`src/rtl/io_map_pkg.sv`:
```
// Shared IO address map, FSM state encoding and widths for the IO access arbiter.
package io_map_pkg;

  localparam int IO_ADDR_SWITCH = 0;
  localparam int IO_ADDR_BUTTON = 1;
  localparam int IO_ADDR_SSD    = 2;

  // grant_id / last_grant width, enough for up to 8 masters
  localparam int GRANT_W = 3;
  localparam int MAX_REQ = 8;

  typedef enum logic [1:0] {
    ST_IDLE = 2'd0,
    ST_XFER = 2'd1,
    ST_RESP = 2'd2
  } io_state_e;

endpackage

```
`src/rtl/rr_pick.sv`:
```
// Combinational round-robin picker: first requester at an index above last_grant, wrapping.
module rr_pick
  import io_map_pkg::*;
#(
  parameter int NREQ = 2
) (
  input  logic [NREQ-1:0]    req,
  input  logic [GRANT_W-1:0] last_grant,
  output logic [GRANT_W-1:0] idx,
  output logic               valid
);

  localparam int SW = GRANT_W + 1;

  logic [2*NREQ-1:0] dbl;
  logic [NREQ-1:0]   rot;
  logic [GRANT_W-1:0] off;
  logic [SW-1:0]     sum;

  always_comb begin
    // rotate so that bit 0 is the master just after last_grant
    dbl = {req, req} >> ({1'b0, last_grant} + SW'(1));
    rot = dbl[NREQ-1:0];
    off = '0;
    for (int k = NREQ - 1; k >= 0; k--) begin
      if (rot[k]) off = GRANT_W'(k);
    end
    sum = {1'b0, last_grant} + {1'b0, off} + SW'(1);
    if (sum >= SW'(NREQ)) sum = sum - SW'(NREQ);
    idx   = sum[GRANT_W-1:0];
    valid = |req;
  end

endmodule

```
`src/rtl/io_access_arbiter.sv`:
```
// Round-robin arbiter sharing the board IO block between NREQ req/ack bus masters.
module io_access_arbiter
  import io_map_pkg::*;
#(
  parameter int NREQ   = 2,
  parameter int ADDR_W = 4
) (
  input  logic                   clk,
  input  logic                   rst,
  input  logic [NREQ-1:0]        req,
  input  logic [NREQ-1:0]        we,
  input  logic [NREQ*ADDR_W-1:0] addr,
  input  logic [NREQ*32-1:0]     wdata,
  output logic [NREQ-1:0]        ack,
  output logic [31:0]            rdata,
  output logic                   err,
  output logic [GRANT_W-1:0]     grant_id,
  output logic                   busy,
  input  logic [7:0]             io_switch_status,
  input  logic [3:0]             io_button_status,
  input  logic [31:0]            io_ssd_value,
  output logic [31:0]            ssd_write_value,
  output logic                   ssd_write_enable
);

  io_state_e state_reg, state_next;

  logic [ADDR_W-1:0] addr_arr  [MAX_REQ];
  logic [31:0]       wdata_arr [MAX_REQ];
  logic [MAX_REQ-1:0] we_arr;
  logic [NREQ-1:0]   grant_onehot;

  logic [GRANT_W-1:0] pick_idx;
  logic               pick_valid;

  logic [GRANT_W-1:0] grant_id_reg, grant_id_next;
  logic [GRANT_W-1:0] last_grant_reg, last_grant_next;
  logic               we_reg, we_next;
  logic [ADDR_W-1:0]  addr_reg, addr_next;
  logic [NREQ-1:0]    ack_reg, ack_next;
  logic [31:0]        rdata_reg, rdata_next;
  logic               err_reg, err_next;
  logic               ssd_we_reg, ssd_we_next;
  logic [31:0]        ssd_val_reg, ssd_val_next;

  // unpack per-master fields; unused slots are tied off so an index never runs off the end
  generate
    for (genvar gi = 0; gi < MAX_REQ; gi++) begin : g_lane
      if (gi < NREQ) begin : g_used
        assign addr_arr[gi]  = addr[gi*ADDR_W +: ADDR_W];
        assign wdata_arr[gi] = wdata[gi*32 +: 32];
        assign we_arr[gi]    = we[gi];
      end else begin : g_tie
        assign addr_arr[gi]  = '0;
        assign wdata_arr[gi] = '0;
        assign we_arr[gi]    = 1'b0;
      end
    end
    for (genvar gi = 0; gi < NREQ; gi++) begin : g_ack
      assign grant_onehot[gi] = (grant_id_reg == GRANT_W'(gi));
    end
  endgenerate

  rr_pick #(.NREQ(NREQ)) u_pick (
    .req        (req),
    .last_grant (last_grant_reg),
    .idx        (pick_idx),
    .valid      (pick_valid)
  );

  always_ff @(posedge clk or posedge rst) begin
    if (rst) state_reg <= ST_IDLE;
    else     state_reg <= state_next;
  end

  always_comb begin
    state_next = state_reg;
    unique case (state_reg)
      ST_IDLE: if (pick_valid) state_next = ST_XFER;
      ST_XFER: state_next = ST_RESP;
      ST_RESP: state_next = ST_IDLE;
      default: state_next = ST_IDLE;
    endcase
  end

  always_comb begin
    grant_id_next   = grant_id_reg;
    last_grant_next = last_grant_reg;
    we_next         = we_reg;
    addr_next       = addr_reg;
    ack_next        = '0;
    rdata_next      = rdata_reg;
    err_next        = err_reg;
    ssd_we_next     = 1'b0;
    ssd_val_next    = ssd_val_reg;
    unique case (state_reg)
      ST_IDLE: begin
        if (pick_valid) begin
          grant_id_next = pick_idx;
          we_next       = we_arr[pick_idx];
          addr_next     = addr_arr[pick_idx];
          // registered here so the SSD write strobe lands exactly in the XFER cycle
          if (we_arr[pick_idx] && addr_arr[pick_idx] == ADDR_W'(IO_ADDR_SSD)) begin
            ssd_we_next  = 1'b1;
            ssd_val_next = wdata_arr[pick_idx];
          end
        end
      end
      ST_XFER: begin
        ack_next   = grant_onehot;
        rdata_next = '0;
        err_next   = 1'b0;
        if (addr_reg == ADDR_W'(IO_ADDR_SSD)) begin
          if (!we_reg) rdata_next = io_ssd_value;
        end else if (!we_reg && addr_reg == ADDR_W'(IO_ADDR_SWITCH)) begin
          rdata_next = {24'h0, io_switch_status};
        end else if (!we_reg && addr_reg == ADDR_W'(IO_ADDR_BUTTON)) begin
          rdata_next = {28'h0, io_button_status};
        end else begin
          err_next = 1'b1;
        end
      end
      ST_RESP: last_grant_next = grant_id_reg;
      default: ;
    endcase
  end

  always_ff @(posedge clk or posedge rst) begin
    if (rst) begin
      grant_id_reg   <= '0;
      last_grant_reg <= GRANT_W'(NREQ - 1);
      we_reg         <= 1'b0;
      addr_reg       <= '0;
      ack_reg        <= '0;
      rdata_reg      <= '0;
      err_reg        <= 1'b0;
      ssd_we_reg     <= 1'b0;
      ssd_val_reg    <= '0;
    end else begin
      grant_id_reg   <= grant_id_next;
      last_grant_reg <= last_grant_next;
      we_reg         <= we_next;
      addr_reg       <= addr_next;
      ack_reg        <= ack_next;
      rdata_reg      <= rdata_next;
      err_reg        <= err_next;
      ssd_we_reg     <= ssd_we_next;
      ssd_val_reg    <= ssd_val_next;
    end
  end

  assign ack              = ack_reg;
  assign rdata            = rdata_reg;
  assign err              = err_reg;
  assign grant_id         = grant_id_reg;
  assign busy             = (state_reg != ST_IDLE);
  assign ssd_write_enable = ssd_we_reg;
  assign ssd_write_value  = ssd_val_reg;

endmodule

```
`config.mk`:
```
export PLATFORM = asap7
export DESIGN_NAME = io_access_arbiter
export DESIGN_NICKNAME = d
export VERILOG_FILES = /design/src/rtl/io_map_pkg.sv /design/src/rtl/rr_pick.sv /design/src/rtl/io_access_arbiter.sv
export SDC_FILE = /design/constraint.sdc
export NUM_CORES = 1
export LEC_CHECK = 0
export BUFFER_PORTS_ARGS = -buffer_cell BUFx2_ASAP7_75t_R
export CAP_MARGIN = 20
export CORE_ASPECT_RATIO = 0.9
export CORE_UTILIZATION = 36
export CORNER = TC
export CTS_BUF_LIST = BUFx8_ASAP7_75t_R
export CTS_CLUSTER_DIAMETER = 5
export CTS_CLUSTER_SIZE = 10
export DETAILED_ROUTE_END_ITERATION = 16
export HOLD_SLACK_MARGIN = 8.0
export SETUP_SLACK_MARGIN = 5.0
export SYNTH_ARGS = -nofsm -noshare
export SYNTH_HDL_FRONTEND = slang
export SYNTH_SLANG_ARGS = --single-unit
```
`constraint.sdc`:
```
# times in ps, capacitances in fF
create_clock -name clk -period 390 [get_ports clk]
set_input_delay 0 -clock clk [delete_from_list [all_inputs] [get_ports clk]]
set_output_delay 0 -clock clk [all_outputs]
set_load 5 [all_outputs]
```
`asap7_excerpts/config.mk`:
```
# Some lines of asap7/config.mk
# A value set with ?= is a default, which the design's own settings replace.
export DONT_USE_CELLS          = *x1p*_ASAP7* *xp*_ASAP7*
export DONT_USE_CELLS          += SDF* ICG*
export PLACE_DENSITY ?= 0.60
export MIN_ROUTING_LAYER       ?= M2
export MIN_CLK_ROUTING_LAYER   ?= M4
export MAX_ROUTING_LAYER       ?= M7
```
`asap7_excerpts/tech.lef`:
```
# Some lines of asap7/lef/asap7_tech_1x_201209.lef
LAYER M2
  TYPE ROUTING ;
  DIRECTION HORIZONTAL ;
  WIDTH 0.018 ;
  PITCH 0.045 0.036 ;
END M2
LAYER M3
  TYPE ROUTING ;
  DIRECTION VERTICAL ;
  PITCH 0.036 ;
  WIDTH 0.018 ;
END M3
LAYER M4
  TYPE ROUTING ;
  DIRECTION HORIZONTAL ;
  PITCH 0.048 ;
  WIDTH 0.024 ;
END M4
LAYER M5
  TYPE ROUTING ;
  DIRECTION VERTICAL ;
  PITCH 0.048 ;
  WIDTH 0.024 ;
END M5
LAYER M6
  TYPE ROUTING ;
  DIRECTION HORIZONTAL ;
  PITCH 0.064 ;
  WIDTH 0.032 ;
END M6
LAYER M7
  TYPE ROUTING ;
  DIRECTION VERTICAL ;
  PITCH 0.064 ;
  WIDTH 0.032 ;
  TYPE ROUTING ;
  DIRECTION VERTICAL ;
END M7
# Some lines of asap7/lef/asap7sc7p5t_28_R_1x_220121a.lef
SITE asap7sc7p5t
  CLASS CORE ;
  SIZE 0.054 BY 0.270 ;
END asap7sc7p5t
```
`asap7_excerpts/setRC.tcl`:
```
# Some lines of asap7/setRC.tcl
# kohm/um and fF/um, for estimates until the routed wires are extracted.
set_layer_rc -layer M2 -resistance 4.62311E-02 -capacitance 1.84542E-01
set_layer_rc -layer M3 -resistance 3.63251E-02 -capacitance 1.53955E-01
set_layer_rc -layer M4 -resistance 2.03083E-02 -capacitance 1.89434E-01
set_layer_rc -layer M5 -resistance 1.93005E-02 -capacitance 1.71593E-01
set_layer_rc -layer M6 -resistance 1.18619E-02 -capacitance 1.76146E-01
set_layer_rc -layer M7 -resistance 1.25311E-02 -capacitance 1.47030E-01
set_wire_rc -signal -resistance 3.23151E-02 -capacitance 1.73323E-01
set_wire_rc -clock -resistance 5.13971E-02 -capacitance 1.44549E-01
```
`asap7_excerpts/cells.lib`:
```
/* Parts of the Liberty data used for synthesis and timing (excerpt, values as in the source). It
   holds, for a selection of cell families, the type with the most instances after synthesis (run
   1). Some cells of the worst setup path after synthesis (run 1) are included. Delay tables are
   given for some arcs of that path, cut to the rows and columns near its slews and loads. Further
   tables are examples, with their first few index points only. Units and nominal conditions, the
   same in each file, are given once. Other cells, attributes and tables are omitted. */
/* asap7/lib/NLDM/asap7sc7p5t_AO_RVT_TT_nldm_211120.lib.gz */
library (asap7sc7p5t_AO_RVT_TT_nldm_211120) {
  delay_model : table_lookup;
  capacitive_load_unit (1,ff);
  leakage_power_unit : "1pW";
  time_unit : "1ps";
  voltage_unit : "1V";
  input_threshold_pct_fall : 50;
  input_threshold_pct_rise : 50;
  nom_temperature : 25;
  nom_voltage : 0.7;
  output_threshold_pct_fall : 50;
  output_threshold_pct_rise : 50;
  slew_lower_threshold_pct_fall : 10;
  slew_lower_threshold_pct_rise : 10;
  slew_upper_threshold_pct_fall : 90;
  slew_upper_threshold_pct_rise : 90;
  operating_conditions (PVT_0P7V_25C) {
    process : 1;
    temperature : 25;
    voltage : 0.7;
  }
  lu_table_template (delay_template_7x7_x1) {
    variable_1 : input_net_transition;
    variable_2 : total_output_net_capacitance;
  }
  power_lut_template (power_template_7x7_x1) {
    variable_1 : input_transition_time;
    variable_2 : total_output_net_capacitance;
  }
  cell (AO21x1_ASAP7_75t_R) {
    area : 0.08748;
    leakage_power () {
      value : 121.333;
    }
    pin (Y) {
      direction : output;
      function : "(A1 * A2) + (B)";
      max_capacitance : 46.08;
      internal_power () {
        related_pin : "B";
        when : "(!A1 * !A2)";
        rise_power (power_template_7x7_x1) {
          index_1 ("5, 10");
          index_2 ("0.72, 1.44, 2.88");
          values ( \
            "0.101072, 0.105126, 0.108445", \
            "0.096912, 0.100737, 0.104178" \
          );
        }
      }
    }
    pin (A1) {
      direction : input;
      capacitance : 0.556025;
      rise_capacitance : 0.556025;
      fall_capacitance : 0.547479;
    }
    pin (A2) {
      direction : input;
      capacitance : 0.57002;
      rise_capacitance : 0.57002;
      fall_capacitance : 0.56961;
    }
    pin (B) {
      direction : input;
      capacitance : 0.570737;
      rise_capacitance : 0.56451;
      fall_capacitance : 0.570737;
    }
  }
  cell (AO21x2_ASAP7_75t_R) {
    area : 0.10206;
    pin (Y) {
      direction : output;
      function : "(A1 * A2) + (B)";
      max_capacitance : 92.16;
      timing () {
        related_pin : "A2";
        timing_sense : positive_unate;
        timing_type : combinational;
        cell_rise (delay_template_7x7_x1) {
          index_1 ("20, 40, 80");
          index_2 ("1.44, 2.88");
          values ( \
            "24.8748, 28.5894", \
            "30.2295, 33.9394", \
            "37.2741, 41.0506" \
          );
        }
      }
    }
    pin (A1) {
      direction : input;
      capacitance : 0.556339;
      rise_capacitance : 0.556339;
      fall_capacitance : 0.548766;
    }
    pin (A2) {
      direction : input;
      capacitance : 0.5718;
      rise_capacitance : 0.5718;
      fall_capacitance : 0.571398;
    }
    pin (B) {
      direction : input;
      capacitance : 0.572446;
      rise_capacitance : 0.565206;
      fall_capacitance : 0.572446;
    }
  }
}
/* asap7/lib/NLDM/asap7sc7p5t_INVBUF_RVT_TT_nldm_220122.lib.gz */
library (asap7sc7p5t_INVBUF_RVT_TT_nldm_211120) {
  cell (INVx1_ASAP7_75t_R) {
    area : 0.04374;
    leakage_power () {
      value : 51.1588;
    }
    pin (Y) {
      direction : output;
      function : "!A";
      max_capacitance : 46.08;
    }
    pin (A) {
      direction : input;
      capacitance : 0.619928;
      rise_capacitance : 0.619928;
      fall_capacitance : 0.619647;
    }
  }
}
/* asap7/lib/NLDM/asap7sc7p5t_OA_RVT_TT_nldm_211120.lib.gz */
library (asap7sc7p5t_OA_RVT_TT_nldm_211120) {
  lu_table_template (delay_template_7x7_x1) {
    variable_1 : input_net_transition;
    variable_2 : total_output_net_capacitance;
  }
  cell (OAI21x1_ASAP7_75t_R) {
    area : 0.11664;
    pin (Y) {
      direction : output;
      function : "(!A1 * !A2) + (!B)";
      max_capacitance : 46.08;
      timing () {
        related_pin : "A2";
        timing_sense : negative_unate;
        timing_type : combinational;
        cell_fall (delay_template_7x7_x1) {
          index_1 ("5, 10, 20");
          index_2 ("2.88, 5.76, 11.52");
          values ( \
            "14.1564, 22.3488, 38.6922", \
            "15.4091, 23.6117, 39.9646", \
            "17.8524, 26.0543, 42.4635" \
          );
        }
      }
    }
    pin (A1) {
      direction : input;
      capacitance : 1.1124;
      rise_capacitance : 1.1124;
      fall_capacitance : 1.09705;
    }
    pin (A2) {
      direction : input;
      capacitance : 0.952497;
      rise_capacitance : 0.952497;
      fall_capacitance : 0.952422;
    }
    pin (B) {
      direction : input;
      capacitance : 1.25069;
      rise_capacitance : 1.24855;
      fall_capacitance : 1.25069;
    }
  }
}
/* asap7/lib/NLDM/asap7sc7p5t_SEQ_RVT_TT_nldm_220123.lib */
library (asap7sc7p5t_SEQ_RVT_TT_nldm_220123) {
  lu_table_template (delay_template_7x7) {
    variable_1 : input_net_transition;
    variable_2 : total_output_net_capacitance;
  }
  power_lut_template (passive_power_template_7x1) {
    variable_1 : input_transition_time;
  }
  cell (DFFASRHQNx1_ASAP7_75t_R) {
    area : 0.37908;
    leakage_power () {
      value : 288.555;
    }
    pin (QN) {
      direction : output;
      function : "IQN";
      max_capacitance : 46.08;
      timing () {
        related_pin : "CLK";
        timing_sense : non_unate;
        timing_type : rising_edge;
        cell_fall (delay_template_7x7) {
          index_1 ("5, 10, 20");
          index_2 ("2.88, 5.76");
          values ( \
            "67.2161, 80.6453", \
            "68.9454, 82.3745", \
            "72.3062, 85.7377" \
          );
        }
      }
    }
    pin (CLK) {
      direction : input;
      capacitance : 0.462899;
      rise_capacitance : 0.462899;
      fall_capacitance : 0.461096;
      internal_power () {
        when : "(!D * !RESETN * !SETN * !QN)";
        rise_power (passive_power_template_7x1) {
          index_1 ("5, 10");
          values ( \
            "0.267014, 0.264108" \
          );
        }
      }
    }
    pin (D) {
      direction : input;
      capacitance : 0.561679;
      rise_capacitance : 0.561679;
      fall_capacitance : 0.558755;
    }
    pin (RESETN) {
      direction : input;
      capacitance : 0.73979;
      rise_capacitance : 0.73979;
      fall_capacitance : 0.737324;
    }
    pin (SETN) {
      direction : input;
      capacitance : 1.07945;
      rise_capacitance : 1.07724;
      fall_capacitance : 1.07945;
    }
    ff (IQN,IQNN) {
      clear : "!SETN";
      clocked_on : "CLK";
      next_state : "!D";
      preset : "!RESETN";
    }
  }
}
/* asap7/lib/NLDM/asap7sc7p5t_SIMPLE_RVT_TT_nldm_211120.lib.gz */
library (asap7sc7p5t_SIMPLE_RVT_TT_nldm_211120) {
  lu_table_template (delay_template_7x7_x1) {
    variable_1 : input_net_transition;
    variable_2 : total_output_net_capacitance;
  }
  cell (AND3x1_ASAP7_75t_R) {
    area : 0.08748;
    leakage_power () {
      value : 100.76;
    }
    pin (Y) {
      direction : output;
      function : "(A * B * C)";
      max_capacitance : 46.08;
    }
    pin (A) {
      direction : input;
      capacitance : 0.589755;
      rise_capacitance : 0.589102;
      fall_capacitance : 0.589755;
    }
    pin (B) {
      direction : input;
      capacitance : 0.553015;
      rise_capacitance : 0.553015;
      fall_capacitance : 0.541101;
    }
    pin (C) {
      direction : input;
      capacitance : 0.55229;
      rise_capacitance : 0.55229;
      fall_capacitance : 0.539277;
    }
  }
  cell (NAND3x1_ASAP7_75t_R) {
    area : 0.16038;
    pin (Y) {
      direction : output;
      function : "(!A) + (!B) + (!C)";
      max_capacitance : 46.08;
      timing () {
        related_pin : "A";
        timing_sense : negative_unate;
        timing_type : combinational;
        cell_rise (delay_template_7x7_x1) {
          index_1 ("10, 20, 40");
          index_2 ("2.88, 5.76");
          values ( \
            "20.5383, 32.164", \
            "23.9237, 35.6687", \
            "31.2752, 42.906" \
          );
        }
      }
    }
    pin (A) {
      direction : input;
      capacitance : 1.29358;
      rise_capacitance : 1.29249;
      fall_capacitance : 1.29358;
    }
    pin (B) {
      direction : input;
      capacitance : 1.26033;
      rise_capacitance : 1.26033;
      fall_capacitance : 1.20717;
    }
    pin (C) {
      direction : input;
      capacitance : 1.208;
      rise_capacitance : 1.208;
      fall_capacitance : 1.14982;
    }
  }
  cell (OR3x1_ASAP7_75t_R) {
    area : 0.08748;
    pin (Y) {
      direction : output;
      function : "(A) + (B) + (C)";
      max_capacitance : 46.08;
      timing () {
        related_pin : "C";
        timing_sense : positive_unate;
        timing_type : combinational;
        cell_rise (delay_template_7x7_x1) {
          index_1 ("20, 40");
          index_2 ("1.44, 2.88, 5.76");
          values ( \
            "22.2542, 28.1275, 39.6234", \
            "26.787, 32.7036, 44.2243" \
          );
        }
      }
    }
    pin (A) {
      direction : input;
      capacitance : 0.591509;
      rise_capacitance : 0.591509;
      fall_capacitance : 0.589412;
    }
    pin (B) {
      direction : input;
      capacitance : 0.553062;
      rise_capacitance : 0.541743;
      fall_capacitance : 0.553062;
    }
    pin (C) {
      direction : input;
      capacitance : 0.553348;
      rise_capacitance : 0.540973;
      fall_capacitance : 0.553348;
    }
  }
}
```
## After elaboration in Yosys (flattened, before gate mapping)

Index checks and enable logic that the tools add are counted.

- Register bits: 81
- Input port bits: 122
- Output and inout port bits: 72
- Logic and storage cells: 61

- $add $sub $neg: 4
- $lt $le $gt $ge: 3
- Equality and inequality tests: 7
- Shifts and indexed selects: 1
- Multiplexer cells: 24
- Bitwise gates (word level): 1
- Reductions and logical operators: 11

Operators with widths:

| cell | number |
|---|---|
| 2-to-1 mux 32 bit | 4 |
| binary-select mux 32 bit (select 3 bit) | 1 |
| binary-select mux 4 bit (select 3 bit) | 1 |
| 2-to-1 mux 4 bit | 3 |
| 2-to-1 mux 1 bit | 9 |
| == test 4 x 2 -> 1 bit, second input constant | 2 |
| 2-to-1 mux 8 bit | 1 |
| adder 3 x 1 -> 4 bit | 1 |
| adder 3 x 1 -> 4 bit, second input constant | 1 |
| adder 4 x 1 -> 4 bit, second input constant | 1 |
| == test 4 x 1 -> 1 bit, second input constant | 1 |
| >= comparator 4 x 2 -> 1 bit, second input constant | 1 |
| >= comparator 4 bit, second input constant | 1 |
| logical NOT 4 bit | 1 |
| < comparator 3 x 4 -> 1 bit, second input constant | 1 |
| 2-to-1 mux 2 bit | 2 |
| inverter 3 -> 4 bit | 1 |
| case mux 2 bit (2 select lines) | 1 |
| right shift 4 x 4 -> 2 bit | 1 |
| binary-select mux 1 bit (select 3 bit) | 1 |
| == test 3 x 1 -> 1 bit, second input constant | 1 |
| logical AND 1 bit | 3 |
| logical NOT 3 bit | 1 |
| 2-to-1 mux 3 bit | 1 |
| other kinds (10) | 10 |

## Depth between registers and ports, before layout

Gate-level depths: netlist (run 1).

- Depth after elaboration: 17
- Mapped depth: 9
- Mapped depth without buffers: 6

## Hierarchy

Synthesis (run 1) repeated with hierarchy kept, for this count alone.

- Cells, all modules: 459
- Area total of the unflattened synthesis: 64.094 um2

By module, submodules not included:

| module | times used | cells each | area each (um2) | seq. area each (um2) |
|---|---|---|---|---|
| io_access_arbiter | 1 | 448 | 63.161 | 30.705 |
| rr_pick | 1 | 11 | 0.933 | 0.000 |

## Worst setup path after synthesis (run 1)

No wires, ideal clock.

- Path kind: register to register
- Start: reg last_grant_reg[2]
- End: reg ssd_val_reg[0] (netlist: ssd_write_value[0])
- Library setup time: 18.9 ps
- Data arrival time: 294.4 ps
- Data required time: 371.1 ps
- Slack: 76.7 ps
- Stages on the path, launching flop included: 9
- Buffers on the path: 2
- Period minus slack after synthesis: 313.3 ps
- Cell sequence: DFFASRHQNx1 > NAND2x1 > OR3x1 > BUFx3 > AND3x1 > OAI21x1 > NAND3x1 > BUFx3 > AO21x2

- Cells in the longest elaborated chain, start to end: 15
- Elaborated cells on any way between the ends: 21
- Classes of those cells: add/sub: 4; order compare: 1; eq/ne: 1; shift: 1; mux: 11; bitwise: 1; reduce/logical: 2

Ends and longest elaborated chain:

| item | RTL line | text |
|---|---|---|
| from (decl) | io_access_arbiter.sv:37 | `logic [GRANT_W-1:0] last_grant_reg, last_grant_next;` |
| from (signal assigned) | io_access_arbiter.sv:131 | `last_grant_reg <= GRANT_W'(NREQ - 1);` |
| from (signal assigned) | io_access_arbiter.sv:141 | `last_grant_reg <= last_grant_next;` |
| adder 3 x 1 -> 4 bit | rr_pick.sv:22 | `dbl = {req, req} >> ({1'b0, last_grant} + SW'(1));` |
| right shift 4 x 4 -> 2 bit | rr_pick.sv:22 |  |
| 2-to-1 mux 1 bit (2 in series) | rr_pick.sv:26 | `if (rot[k]) off = GRANT_W'(k);` |
| adder 3 x 1 -> 4 bit (*) | rr_pick.sv:28 | `sum = {1'b0, last_grant} + {1'b0, off} + SW'(1);` |
| adder 4 x 1 -> 4 bit (*) | rr_pick.sv:28 |  |
| >= comparator 4 x 2 -> 1 bit or subtractor 3 x 2 -> 3 bit (tied branches) | rr_pick.sv:29 | `if (sum >= SW'(NREQ)) sum = sum - SW'(NREQ);` |
| 2-to-1 mux 3 bit (*) | rr_pick.sv:29 |  |
| inverter 3 -> 4 bit (implied by the code) | io_access_arbiter.sv:103, io_access_arbiter.sv:105 |  |
| binary-select mux 4 bit (select 3 bit) | io_access_arbiter.sv:103 | `if (we_arr[pick_idx] && addr_arr[pick_idx] == ADDR_W'(IO_ADDR_SSD)) begin` |
| 2-to-1 mux 4 bit (implied by the code) (2 in series) | io_access_arbiter.sv:103 |  |
| == test 4 x 2 -> 1 bit | io_access_arbiter.sv:103 |  |
| logical AND 1 bit | io_access_arbiter.sv:103 |  |
| AND reduction 3 bit (no line) | n/a |  |
| to (signal assigned) | io_access_arbiter.sv:148 | `ssd_val_reg <= ssd_val_next;` |
| to (decl) | io_access_arbiter.sv:44 | `logic [31:0] ssd_val_reg, ssd_val_next;` |

Every way passes the cells marked *; elsewhere a longest branch is shown, timed or not. The select of a mux whose other input is x is not followed.
A chain may end at the register's enable or synchronous reset.

## Worst setup path after layout (run 1)

- Start: reg last_grant_reg[1]
- End: reg ssd_val_reg[23] (netlist: ssd_write_value[23])

Same word-level chain as after synthesis.

## The excerpt's cells in the synthesized netlist (run 1)

Cells by type:

| library cell | number | area (um2) |
|---|---|---|
| INVx1 | 86 | 3.762 |
| DFFASRHQNx1 | 81 | 30.705 |
| AO21x1 | 72 | 6.299 |
| AND3x1 | 60 | 5.249 |
| AO21x2 | 29 | 2.960 |
| OAI21x1 | 3 | 0.350 |
| OR3x1 | 2 | 0.175 |
| NAND3x1 | 1 | 0.160 |
| types not in the excerpt (21) | 135 | 14.274 |
| total | 469 | 63.933 |

## Worst setup path after synthesis (run 1), arc by arc

No wires, ideal clock.

- Path kind: register to register
- Launch clock arrival: 0.0 ps

Arcs:

| library cell | timing arc | transitions | input slew (ps) | fanout | output load (fF) | cell delay (ps) | output arrival (ps) |
|---|---|---|---|---|---|---|---|
| DFFASRHQNx1 | CLK to QN | rise to fall | 0.0 | 6 | 4.65 | 73.7 | 73.7 |
| NAND2x1 | A to Y | fall to rise | 49.4 | 2 | 1.60 | 28.4 | 102.1 |
| OR3x1 | C to Y | rise to rise | 30.0 | 3 | 1.66 | 25.4 | 127.6 |
| BUFx3 | A to Y | rise to rise | 18.1 | 10 | 6.84 | 27.8 | 155.4 |
| AND3x1 | B to Y | rise to rise | 24.2 | 1 | 0.95 | 28.4 | 183.8 |
| OAI21x1 | A2 to Y | rise to fall | 15.0 | 7 | 4.55 | 21.4 | 205.2 |
| NAND3x1 | A to Y | fall to rise | 35.6 | 6 | 3.60 | 32.6 | 237.7 |
| BUFx3 | A to Y | rise to rise | 46.8 | 10 | 5.77 | 33.6 | 271.3 |
| AO21x2 | A2 to Y | rise to rise | 21.9 | 1 | 0.56 | 23.1 | 294.4 |

- Data arrival time: 294.4 ps
- Data required time: 371.1 ps
- Slack: 76.7 ps

==> key figures, run 1 <==
Cells and area
  – Fraction of layout cells with a size suffix above 1: 0.474
  – Final antenna diode count: 0
  – Synth-to-layout area growth: 45.7%
  – Footprint of the multi-input gates: 26.3 um^2
  – Fill cell total of the finished layout: 997
  – Finished Core Util: 0.536
  – Nets: 966
  – Area used by sequential logic in the layout: 30.7 um^2

Floorplan
  – Full die area: 235 um^2
  – Standard-cell row count: 46
  – Die width: 16.0 um
  – I/O pin cnt: 194
  – Die span in y: 14.6 um
  – Initial core utilization: 0.368
  – Area of the core region: 174 um^2

Setup path
  – Cell family with the largest share of critical-path delay: simple AND/OR/NAND/NOR gates
  – Critical path endpoint category: flip-flop
  – Crit path buffers/inverters: 1
  – Maximum single-stage delay on the critical path: 87 ps
  – Biggest fanout along the worst timing path: 32
  – Nature of the critical path startpoint: flip-flop
  – Critical path arrival: 411 ps
  – Data required time at the worst endpoint: 426 ps
  – Ordered cell list for the critical path: NAND2x1 > OR3x1 > AND2x2 > AO32x1 > BUFx3 > AND5x1 > AO21x2
  – Critical path's slowest cell: DFFASRHQNx1_ASAP7_75t_R
  – Kind of critical path: reg2reg

CTS
  – CTS H-tree depth: 3
  – Post-CTS Setup Inserts: 0
  – Worst-Skew Late Latency: 54 ps
  – Bufs on Longest Clock Path: 2
  – TritonCTS buffer count: 9
  – Cell at the root of the clock tree: BUFx8_ASAP7_75t_R
  – Clock Sinks: 81
  – Clock tree from TritonCTS: built
  – Clock transition time at the flip-flop clock pins of the worst setup and hold paths: 16 ps
  – Gates resized, CTS repair: 0
  – Number of buffers added to fix hold violations after cts: 107

Routing
  – M2 WL: 636 um
  – Via count: 6017
  – DRC marker count from the first detailed-route iteration: 108
  – Routed WL per cell: 1.87 um
  – Final wirelength: 1760 um
  – Number of nets with antenna violations after detailed routing: 0
  – Residual DRC count: 0
  – Drt pass-1 iters: 4
  – Highest routed layer: M5
  – Length of routed M4 wiring: 180 um
  – Post-detailed-route via-to-cell ratio: 6.40
  – Routed wl M3: 833 um

Global routing
  – First-pass GRT wire length: 2810 um
  – Overall global routing resource usage: 0.0922
  – Vias in the first global route: 5890
  – Largest net degree at the start of global routing: 34
  – Gr ovfl total: 0

Timing
  – Slew Viols, Final: 0
  – Final setup violation count: 0
  – Max-slew headroom: 0.677
  – Worst clock skew: 2.93 ps
  – Unrepaired setup endpoints after global routing: no
  – Worst Max-Slew Pin Slew: 103 ps
  – Maximum clock frequency: 2.67 GHz
  – Final Cycle Share: 0.961
  – Final-report hold violation count: 0
  – Setup TNS: 0 ps
  – Final critical-path required period: 375 ps

Logic synthesis
  – YS warnings: 1
  – Sequential cell area fraction in the yosys report: 0.480
  – Dominant combinational cell family by area after synthesis: compound AO/OA/AOI/OAI gates
  – Cell variety after synth: 29
  – Compound-cell area share of the yosys netlist: 0.233
  – Average instance area after synthesis: 0.136 um^2
  – Number of instances in the synthesized netlist: 469
  – Post-synthesis instance area: 63.9 um^2
  – Share of synthesized cell area in full adder, half adder and majority cells: 0
  – Xor/xnor cell area share of the yosys netlist: 0
  – Share of synthesized cell area in and, or, nand and nor gates: 0.178
  – Synth Register Bits: 81

Placement
  – Port buffer count: 193
  – Routability Congestion: 0.559
  – Post-DP HPWL: 1280 um

Job
  – Number of maximum-capacitance constraint violations: 0

Outcome
  – Status: finished clean

Power
  – Maximum vdd drop: 4140 uV
  – Reported leakage power: 0.0716 uW
  – Total power per unit cell area: 13600 nW/um^2

Min path
  – Worst hold-check path type: in2reg
[worst register-to-register path: stages (launching register included)]
cell and delay (ps):
DFFASRHQNx1_ASAP7_75t_R 87, NAND2x1_ASAP7_75t_R 31, OR3x1_ASAP7_75t_R 49, AND2x2_ASAP7_75t_R 32, AO32x1_ASAP7_75t_R 31, BUFx3_ASAP7_75t_R 42, AND5x1_ASAP7_75t_R 66, AO21x2_ASAP7_75t_R 18
[layer usage]
| layer | global-route usage | vias to the layer above |
|---|---|---|
| M7 | 0 | - |
| M6 | 0 | 0 |
| M5 | 0.0313 | 0 |
| M4 | 0.0360 | 120 |
| M3 | 0.186 | 436 |
| M2 | 0.198 | 3160 |
| M1 | - | 2301 |
[where the power goes]
group / internal [uW] / switching (uW) / leakage (uW)
Sequential: 298 / 39.5 / 0.0122
Clock: 92.2 / 86.9 / 0.00280
Combinational: 324 / 427 / 0.0566
[layout by cell type (no fill, tap or decap), types with 4 or more instances in the layout]
cell,Yosys,routed
AO21x2_ASAP7_75t_R,29,29
BUFx3_ASAP7_75t_R,10,16
AO222x2_ASAP7_75t_R,4,4
INVx1_ASAP7_75t_R,86,85
NAND2x1_ASAP7_75t_R,8,8
AND4x1_ASAP7_75t_R,6,6
AND5x1_ASAP7_75t_R,33,33
TIEHIx1_ASAP7_75t_R,1,81
AO221x1_ASAP7_75t_R,4,4
INVx3_ASAP7_75t_R,0,4
OA21x2_ASAP7_75t_R,18,18
BUFx8_ASAP7_75t_R,0,10
AO21x1_ASAP7_75t_R,72,72
AOI21x1_ASAP7_75t_R,5,5
AND3x1_ASAP7_75t_R,60,60
BUFx2_ASAP7_75t_R,29,306
DFFASRHQNx1_ASAP7_75t_R,81,81
[final timing paths]
kind | end | slack, ps | cells after the start | startpoint
worst max-delay path | ssd_write_value[23] | 15 | 7 | last_grant_reg[1]
worst min-delay path | state_reg[0] | 10 | 2 | req[0]
worst max register to register | ssd_write_value[23] | 15 | 7 | last_grant_reg[1]
worst min register to register | err | 58 | 1 | err
max in group asynchronous | ssd_write_value[22] | 276 | 6 | rst
min in group asynchronous | ssd_write_value[28] | 16 | 5 | rst
[synth_stat cells]
master | number | area, um^2
INVx1_ASAP7_75t_R | 86 | 3.76
DFFASRHQNx1_ASAP7_75t_R | 81 | 30.7
AO21x1_ASAP7_75t_R | 72 | 6.30
AND3x1_ASAP7_75t_R | 60 | 5.25
AND5x1_ASAP7_75t_R | 33 | 3.85
AO21x2_ASAP7_75t_R | 29 | 2.96
BUFx2_ASAP7_75t_R | 29 | 2.11
OA21x2_ASAP7_75t_R | 18 | 1.84
BUFx3_ASAP7_75t_R | 10 | 0.875
NAND2x1_ASAP7_75t_R | 8 | 0.700
AND4x1_ASAP7_75t_R | 6 | 0.612
AOI21x1_ASAP7_75t_R | 5 | 0.583
AO221x1_ASAP7_75t_R | 4 | 0.583
AO222x2_ASAP7_75t_R | 4 | 0.700
AND2x2_ASAP7_75t_R | 3 | 0.262
OA211x2_ASAP7_75t_R | 3 | 0.350
OAI21x1_ASAP7_75t_R | 3 | 0.350
OAI22x1_ASAP7_75t_R | 3 | 0.437
OR3x1_ASAP7_75t_R | 2 | 0.175
AND2x4_ASAP7_75t_R | 1 | 0.146
AO211x2_ASAP7_75t_R | 1 | 0.233
AO31x2_ASAP7_75t_R | 1 | 0.233
AO32x1_ASAP7_75t_R | 1 | 0.117
BUFx6f_ASAP7_75t_R | 1 | 0.146
NAND2x2_ASAP7_75t_R | 1 | 0.146
NAND3x1_ASAP7_75t_R | 1 | 0.160
NOR2x1_ASAP7_75t_R | 1 | 0.0875
OA31x2_ASAP7_75t_R | 1 | 0.219
TIEHIx1_ASAP7_75t_R | 1 | 0.0437
[cells by family (layout without fill, tap and decap cells)]
family / count (synthesis) / in the layout
AOI/OAI and AO/OA: 145 / 145
buffers and inverters: 126 / 425
and+or+nand+nor: 116 / 116
DFF: 81 / 81
other: 1 / 81
[through the flow]
stage | area, um^2 | power, uW | cells | worst slack (ps) | hold WS (ps)
floorplan | 67.4 | 905 | 549 | 76.7 | 8.01
global placement | 82.8 | 1030 | 812 | 35.6 | 29.3
detailed placement | 82.8 | 1040 | 812 | 30.4 | 29.8
CTS | 92.7 | 1270 | 934 | 26.2 | 8.11
global route | 93.1 | 1320 | 940 | 7.59 | 8.27
finish | 93.1 | 1270 | 940 | 15.0 | 10.5
[layout make-up]
class / instances / share of cell area
sequential: 81 / 0.330
multi-input combinational: 261 / 0.282
timing repair buffer: 324 / 0.258
inverter: 86 / 0.0406
tie: 81 / 0.0380
tap: 92 / 0.0288
clock buffer: 10 / 0.0188
clock inverter: 5 / 0.00407
(Power assumes the default switching activity.)
==> run 2: changes to the inputs <==
- ABC_AREA: unset -> 1
- MAX_ROUTING_LAYER: unset -> M5
==> run 2 against run 1 <==
  * Combinational power rose by 76%
  * First-iteration DRC count fell by 2.8%
  * Hold slack worse by 0.38 ps
  * Critical path type unchanged
  * Maximum frequency is 1.1% higher
  * Power grew 48%
  * Largest power group unchanged
  * Global-route usage is 1.7 points higher
==> key figures, run 2 <==
Routing
  – DRC marker count from the first detailed-route iteration: 105 (-2.8%)
  – Number of nets with antenna violations after detailed routing: 0 (unchanged)
  – Post-detailed-route via-to-cell ratio: 5.98 (-6.6%)
  – Routed WL per cell: 1.84 um (-1.5%)
  – Residual DRC count: 0 (unchanged)
  – Final wirelength: 1890 um (+7.8%)
  – Drt pass-1 iters: 3 (-1)
  – Via count: 6150 (+2.2%)

CTS
  – Bufs on Longest Clock Path: 2 (unchanged)
  – Clock transition time at the flip-flop clock pins of the worst setup and hold paths: 18 ps (+2 ps)
  – Worst-Skew Late Latency: 55 ps (about the same)
  – CTS H-tree depth: 3 (unchanged)
  – Cell at the root of the clock tree: BUFx8_ASAP7_75t_R
  – TritonCTS buffer count: 9 (unchanged)
  – Clock Sinks: 81 (unchanged)
  – Clock tree from TritonCTS: built

Logic synthesis
  – Dominant combinational cell family by area after synthesis: simple AND/OR/NAND/NOR gates
  – Share of synthesized cell area in and, or, nand and nor gates: 0.280 (+0.102)
  – YS warnings: 1 (unchanged)
  – Average instance area after synthesis: 0.155 um^2 (+13%)
  – Number of instances in the synthesized netlist: 503 (+7.2%)
  – Compound-cell area share of the yosys netlist: 0.215 (-0.0182)
  – Commonest cells in the synthesized netlist: INVx1_ASAP7_75t_R (87), DFFASRHQNx1_ASAP7_75t_R (81), OA21x2_ASAP7_75t_R (68)
  – Xor/xnor cell area share of the yosys netlist: 0 (unchanged)
  – Share of synthesized cell area in full adder, half adder and majority cells: 0 (unchanged)
  – Most repeated cell in the gate-level netlist after synthesis: INVx1_ASAP7_75t_R
  – Commonest register cell after synthesis: DFFASRHQNx1_ASAP7_75t_R
  – Post-synth ARST share: 1.00 (unchanged)
  – Top cell type by total area after synthesis: DFFASRHQNx1_ASAP7_75t_R
  – Synth Register Bits: 81 (unchanged)
  – Cell variety after synth: 28 (-3.4%)
  – Yosys top cell area share: 0.395 (-0.0854)
  – Cell types occupying the most area after synthesis: DFFASRHQNx1_ASAP7_75t_R (39%), NAND3x2_ASAP7_75t_R (12%), OA21x2_ASAP7_75t_R (8.9%)
  – Sequential cell area fraction in the yosys report: 0.395 (-0.0854)
  – Post-synthesis instance area: 77.8 um^2 (+22%)

Timing
  – Slew Viols, Final: 0 (unchanged)
  – Worst clock skew: 3.95 ps (+1.03 ps)
  – Unrepaired setup endpoints after global routing: no
  – Final setup violation count: 0 (unchanged)
  – Setup TNS: 0 ps (unchanged)
  – Maximum clock frequency: 2.70 GHz (+1.1%)
  – Final critical-path required period: 371 ps (-4.25 ps)
  – Worst Max-Slew Pin Slew: 117 ps (+14.0 ps)
  – Final Cycle Share: 0.951 (-0.0109)
  – Max-slew headroom: 0.633 (-0.0438)
  – Final-report hold violation count: 0 (unchanged)

Cells and area
  – Fill cell total of the finished layout: 1067 (+7.0%)
  – Fraction of layout cells with a size suffix above 1: 0.579 (+0.105)
  – Most frequent cells in the layout: BUFx2_ASAP7_75t_R (334), INVx1_ASAP7_75t_R (86), DFFASRHQNx1_ASAP7_75t_R (81), TIEHIx1_ASAP7_75t_R (81), OA21x2_ASAP7_75t_R (68)
  – Finished Core Util: 0.514 (-0.0223)
  – Final antenna diode count: 0 (unchanged)
  – Most common library cell in the layout ignoring fill and taps: BUFx2_ASAP7_75t_R
  – Area used by sequential logic in the layout: 30.7 um^2 (unchanged)
  – Synth-to-layout area growth: 40.5%
  – Footprint of the multi-input gates: 38.5 um^2 (+46%)
  – Nets: 1044 (+8.1%)
  – Post-Layout Inst Area: 109 um^2 (+17%)

Setup path
  – Cell family with the largest share of critical-path delay: simple AND/OR/NAND/NOR gates
  – Reg2Reg Capture Point: ssd_write_value[15]
  – Worst-case register-to-register setup slack: 19 ps (+4 ps)
  – Kind of critical path: reg2reg
  – R2R Path Start: last_grant_reg[2]
  – Biggest fanout along the worst timing path: 8 (-75%)
  – Maximum single-stage delay on the critical path: 73 ps (-14 ps)
  – Nature of the critical path startpoint: flip-flop
  – Crit path buffers/inverters: 3 (+2)
  – Data required time at the worst endpoint: 426 ps (about the same)
  – Critical path's slowest cell: DFFASRHQNx1_ASAP7_75t_R
  – Critical path endpoint category: flip-flop
  – Ordered cell list for the critical path: NAND2x2 > NOR2x2 > NAND2x2 > INVx2 > NOR2x2 > BUFx6f > NAND2x2 > NAND2x1 > NOR2x2 > NOR2x2 > BUFx3 > NAND3x2 > NAND2x2
  – Worst R2R Path Depth: 13 (+6)
  – Critical path arrival: 406 ps (-5 ps)

Floorplan
  – Full die area: 279 um^2 (+19%)
  – Die span in y: 15.9 um (+8.9%)
  – Die width: 17.5 um (+9.0%)
  – Area of the core region: 213 um^2 (+22%)
  – Standard-cell row count: 51 (+11%)
  – I/O pin cnt: 194 (unchanged)
  – Initial core utilization: 0.366 (-0.00243)

Placement
  – Port buffer count: 193 (unchanged)
  – Routability Congestion: 0.612 (+9.5%)
  – Placement-stage cell area: 96.1 um^2 (+16%)
  – Post-DP HPWL: 1380 um (+8.3%)

Power
  – Maximum vdd drop: 4280 uV (+3.3%)
  – Reported leakage power: 0.0815 uW (+14%)
  – PnR Total Power: 1880 uW (+48%)
  – Total power per unit cell area: 17200 nW/um^2 (+26%)

Outcome
  – Status: finished clean

Min path
  – Count of cells along the worst hold path: 5 (+3)
  – Min-Delay Startpoint: wdata[48]
  – Worst hold-check path type: in2reg
  – End of the worst hold path: ssd_write_value[16]

Global routing
  – Largest net degree at the start of global routing: 38 (+12%)
  – Gr ovfl total: 0 (unchanged)
  – Vias in the first global route: 6229 (+5.8%)
  – First-pass GRT wire length: 2980 um (+6.3%)
  – Overall global routing resource usage: 0.109 (+0.0168)

Job
  – Number of maximum-capacitance constraint violations: 0 (unchanged)
[run 2: changes by cell type after synthesis, sizes merged, moves of 33 or more]
cell and delta:
OA21 +50, NAND2 +36, OAI21 +34, AO21 -64, AND5 -33, AND3 -35
[run 2: worst min-delay path, cell delays in order]
cell	delay [ps]
BUFx2_ASAP7_75t_R	15
OA21x2_ASAP7_75t_R	22
OA21x2_ASAP7_75t_R	18
NAND3x2_ASAP7_75t_R	16
NAND2x2_ASAP7_75t_R	8
[run 2: layer usage]
layer / vias to the layer above / track usage / wire (um)
M1: 2363 / - / -
M2: 3289 / 0.171 / 661
M3: 344 / 0.174 / 933
M4: 154 / 0.0257 / 140
M5: 0 / 0.0395 / 157
M6: 0 / - / 0
M7: - / - / 0
[run 2: power breakdown]
part / switching [uW] / total [uW] / internal [uW]
Sequential: 41.4 / 364 / 323
Combinational: 783 / 1320 / 540
Clock: 95.0 / 190 / 94.5
Total: 919 / 1880 / 957
[run 2: cell families after synthesis]
kind of cell | count (synthesis)
buffers and inverters | 123
and+or+nand+nor | 140
AOI/OAI and AO/OA | 158
other | 1
DFF | 81
[run 2: cell type report]
class                      instances  area share
clock buffer                      10      0.0160
tap                              102      0.0272
clock inverter                     6     0.00467
tie                               81      0.0324
timing repair buffer             360       0.249
sequential                        81       0.281
multi-input combinational        298       0.352
inverter                          91      0.0372
[run 2: worst max-delay path by stage]
stage | start | endpoint | slack [ps] | depth (start not counted)
floorplan | last_grant_reg[2] | ssd_write_value[10] | 59 | 13
global placement | last_grant_reg[2] | ssd_write_value[6] | 16 | 12
detailed placement | last_grant_reg[2] | ssd_write_value[16] | 6 | 12
CTS | last_grant_reg[2] | ssd_write_value[16] | 7 | 12
global route | last_grant_reg[2] | ssd_write_value[16] | 5 | 13
finish | last_grant_reg[2] | ssd_write_value[15] | 19 | 13
[run 2: metrics by stage]
stage / worst slack (ps) / cells / hold WS [ps]
after detailed placement: 6.28 / 867 / 25.7
after global placement: 16.5 / 867 / 26.0
after CTS: 6.74 / 1024 / 8.15
after floorplan: 59.0 / 583 / 19.0
final: 19.3 / 1029 / 10.1
after global routing: 4.65 / 1029 / 8.36
[run 2: repair_timing]
action                     in CTS  in global routing
hold buffers                  141                  0
hold endpoints to repair       89                  0
gates resized for setup         0                  1
setup buffers                   0                  5
setup endpoints to repair       0                 26
==> run 3: changes to the inputs <==
- CELL_PAD_IN_SITES_DETAIL_PLACEMENT: unset -> 1
- CELL_PAD_IN_SITES_GLOBAL_PLACEMENT: unset -> 1
- CORE_MARGIN: unset -> 1
- PLACE_DENSITY_LB_ADDON: unset -> 0.1
==> run 3 against run 2 <==
  * Sequential cell count did not move
  * Clock power fell by 7%
  * Register-to-register slack improved by 5 ps
  * Non-clock buffer count did not move
  * Maximum frequency rose by 1.5%
  * Largest cell class unchanged
==> key figures, run 3 (synthesis gave the netlist of run 2 again) <==
Setup path
  – Kind of critical path: reg2reg
  – Critical path endpoint category: flip-flop
  – R2R Path Start: last_grant_reg[2]
  – Worst R2R Path Depth: 13 (unchanged)
  – Critical Path Source: last_grant_reg[2]
  – Reg2Reg Capture Point: ssd_write_value[6]
  – Biggest fanout along the worst timing path: 21 (+13)
  – Critical path arrival: 401 ps (-5 ps)
  – Critical path's slowest cell: DFFASRHQNx1_ASAP7_75t_R
  – Maximum single-stage delay on the critical path: 73 ps (about the same)
  – Ordered cell list for the critical path: NAND2x2 > NOR2x2 > NAND2x2 > INVx2 > NOR2x2 > BUFx6f > NOR2x2 > NOR2x2 > INVx1 > NAND2x2 > BUFx6f > OAI21x1 > NAND2x2
  – Nature of the critical path startpoint: flip-flop
  – Worst-case register-to-register setup slack: 25 ps (+5 ps)
  – Data required time at the worst endpoint: 426 ps (about the same)
  – Timing endpoint of the critical path: ssd_write_value[6]

Cells and area
  – Most common library cell in the layout ignoring fill and taps: BUFx2_ASAP7_75t_R
  – Finished Core Util: 0.512 (-0.00219)
  – Most frequent cells in the layout: BUFx2_ASAP7_75t_R (341), INVx1_ASAP7_75t_R (87), DFFASRHQNx1_ASAP7_75t_R (81), TIEHIx1_ASAP7_75t_R (81), OA21x2_ASAP7_75t_R (68)
  – Synth-to-layout area growth: 39.9%
  – Nets: 1044 (unchanged)
  – Final antenna diode count: 0 (unchanged)
  – Fraction of layout cells with a size suffix above 1: 0.578 (-0.00153)
  – Fill cell total of the finished layout: 1564 (+47%)

Global routing
  – Largest net degree at the start of global routing: 54 (+42%)
  – Overall global routing resource usage: 0.116 (+0.00652)
  – First-pass GRT wire length: 3150 um (+5.7%)
  – Vias in the first global route: 6470 (+3.9%)
  – Gr ovfl total: 0 (unchanged)

CTS
  – Clock Sinks: 81 (unchanged)
  – CTS H-tree depth: 3 (unchanged)
  – Cell at the root of the clock tree: BUFx8_ASAP7_75t_R
  – Bufs on Longest Clock Path: 2 (unchanged)
  – TritonCTS buffer count: 9 (unchanged)
  – Clock transition time at the flip-flop clock pins of the worst setup and hold paths: 18 ps (about the same)
  – Clock tree from TritonCTS: built
  – Worst-Skew Late Latency: 55 ps (about the same)

Floorplan
  – Die width: 17.5 um (unchanged)
  – Die span in y: 15.9 um (unchanged)
  – I/O pin cnt: 194 (unchanged)
  – Full die area: 279 um^2 (unchanged)
  – Area of the core region: 213 um^2 (unchanged)
  – Standard-cell row count: 51 (unchanged)
  – Initial core utilization: 0.366 (unchanged)

Power
  – Total power per unit cell area: 17100 nW/um^2 (-0.17%)
  – Clk pwr share: 0.094 (-0.007)
  – Internal power component: 945 uW (-1.3%)
  – Sequential share of power: 0.195 (about the same)
  – Reported leakage power: 0.0805 uW (-1.2%)
  – Sw Ratio: 0.493 (+0.00341)
  – Relative contribution of combinational cells to total power: 0.710 (+0.005)
  – Net switching power figure: 920 uW (about the same)
  – Maximum vdd drop: 5700 uV (+33%)

Routing
  – M2 WL: 745 um (+13%)
  – Routed wl M3: 990 um (+6.1%)
  – Residual DRC count: 0 (unchanged)
  – Number of nets with antenna violations after detailed routing: 0 (unchanged)
  – Post-detailed-route via-to-cell ratio: 5.94 (-0.60%)
  – Routed WL per cell: 1.95 um (+6.0%)
  – Length of routed M4 wiring: 132 um (-5.7%)
  – Via count: 6107 (-0.70%)
  – DRC marker count from the first detailed-route iteration: 104 (-0.95%)
  – Final wirelength: 2000 um (+5.9%)
  – Drt pass-1 iters: 3 (unchanged)

Timing
  – Final Cycle Share: 0.937 (-0.0138)
  – Worst clock skew: 3.42 ps (-0.533 ps)
  – Final-report hold violation count: 0 (unchanged)
  – Max-slew headroom: 0.559 (-0.0743)
  – Unrepaired setup endpoints after global routing: no
  – Worst Max-Slew Pin Slew: 141 ps (+23.8 ps)
  – Final critical-path required period: 365 ps (-5.38 ps)
  – Final setup violation count: 0 (unchanged)
  – Maximum clock frequency: 2.74 GHz (+1.5%)
  – Setup TNS: 0 ps (unchanged)
  – Slew Viols, Final: 0 (unchanged)

Placement
  – Port buffer count: 193 (unchanged)
  – Post-DP HPWL: 1440 um (+3.8%)
  – Routability Congestion: 0.574 (-6.1%)

Outcome
  – Status: finished clean

Min path
  – Worst hold-check path type: in2async

Job
  – Number of maximum-capacitance constraint violations: 0 (unchanged)
-- run 3: cell types whose count changed in the layout (fill, tap and decap cells not counted), sizes merged --
cell  delta
BUF      -1
-- run 3: how the worst min path moves through the flow --
stage,to,start,slack (ps),cells past startpoint
after global placement,rdata[26],rst,34,2
after detailed placement,rdata[26],rst,34,2
after CTS,grant_id[0],rst,8,4
after global routing,ssd_write_value[18],wdata[50],9,5
after floorplan,rdata[10],io_ssd_value[10],19,2
final,rdata[30],rst,9,4
-- run 3: repair_timing --
item,CTS,global route
endpoints found under the hold margin,96,0
setup buffers,0,1
resized for setup,0,0
hold buffers,148,0
setup endpoints to repair,0,4
-- run 3: critical path, delay by kind of cell, from the launching register on --
kind	cells	cell delay [ps]
AO/OA/AOI/OAI	1	21
flip-flops	1	73
buffers and inverters	4	85
AND/OR/NAND/NOR	8	151
-- run 3: cell type report --
class	instances	area [um^2]	area share
Tie cell	81	3.54	0.0326
Clock buffer	9	1.57	0.0145
Clock inverter	6	0.437	0.00402
Inverter	91	4.07	0.0374
Sequential cell	81	30.7	0.282
Timing Repair Buffer	360	27.0	0.248
Multi-Input combinational cell	298	38.5	0.354
Tap cell	102	2.97	0.0273
-- run 3: layer usage --
| layer | track usage | share of wire |
|---|---|---|
| M2 | 0.185 | 0.37 |
| M5 | 0.0318 | 0.068 |
| M7 | - | 0 |
| M4 | 0.0267 | 0.066 |
| M3 | 0.189 | 0.49 |
| M6 | - | 0 |
-- run 3: power groups by stage --
stage / clock network [uW] / registers, uW / logic, uW
detailed placement: 0 / 370 / 1210
floorplan: 0 / 365 / 1080
CTS: 181 / 366 / 1320
global route: 188 / 370 / 1380
finish: 176 / 365 / 1320
global placement: 0 / 370 / 1190
-- run 3: through the flow --
step                      power, uW  worst slack [ps]  instance area (um^2)  instances  hold WS, ps
after CTS                      1870              17.0                   109       1027         8.23
after floorplan                1440              59.0                  81.3        583         19.0
after global placement         1560              31.8                  95.8        864         33.8
after detailed placement       1580              21.3                  95.8        864         34.3
final                          1870              24.6                   109       1028         9.10
after global routing           1940              11.4                   109       1028         8.76
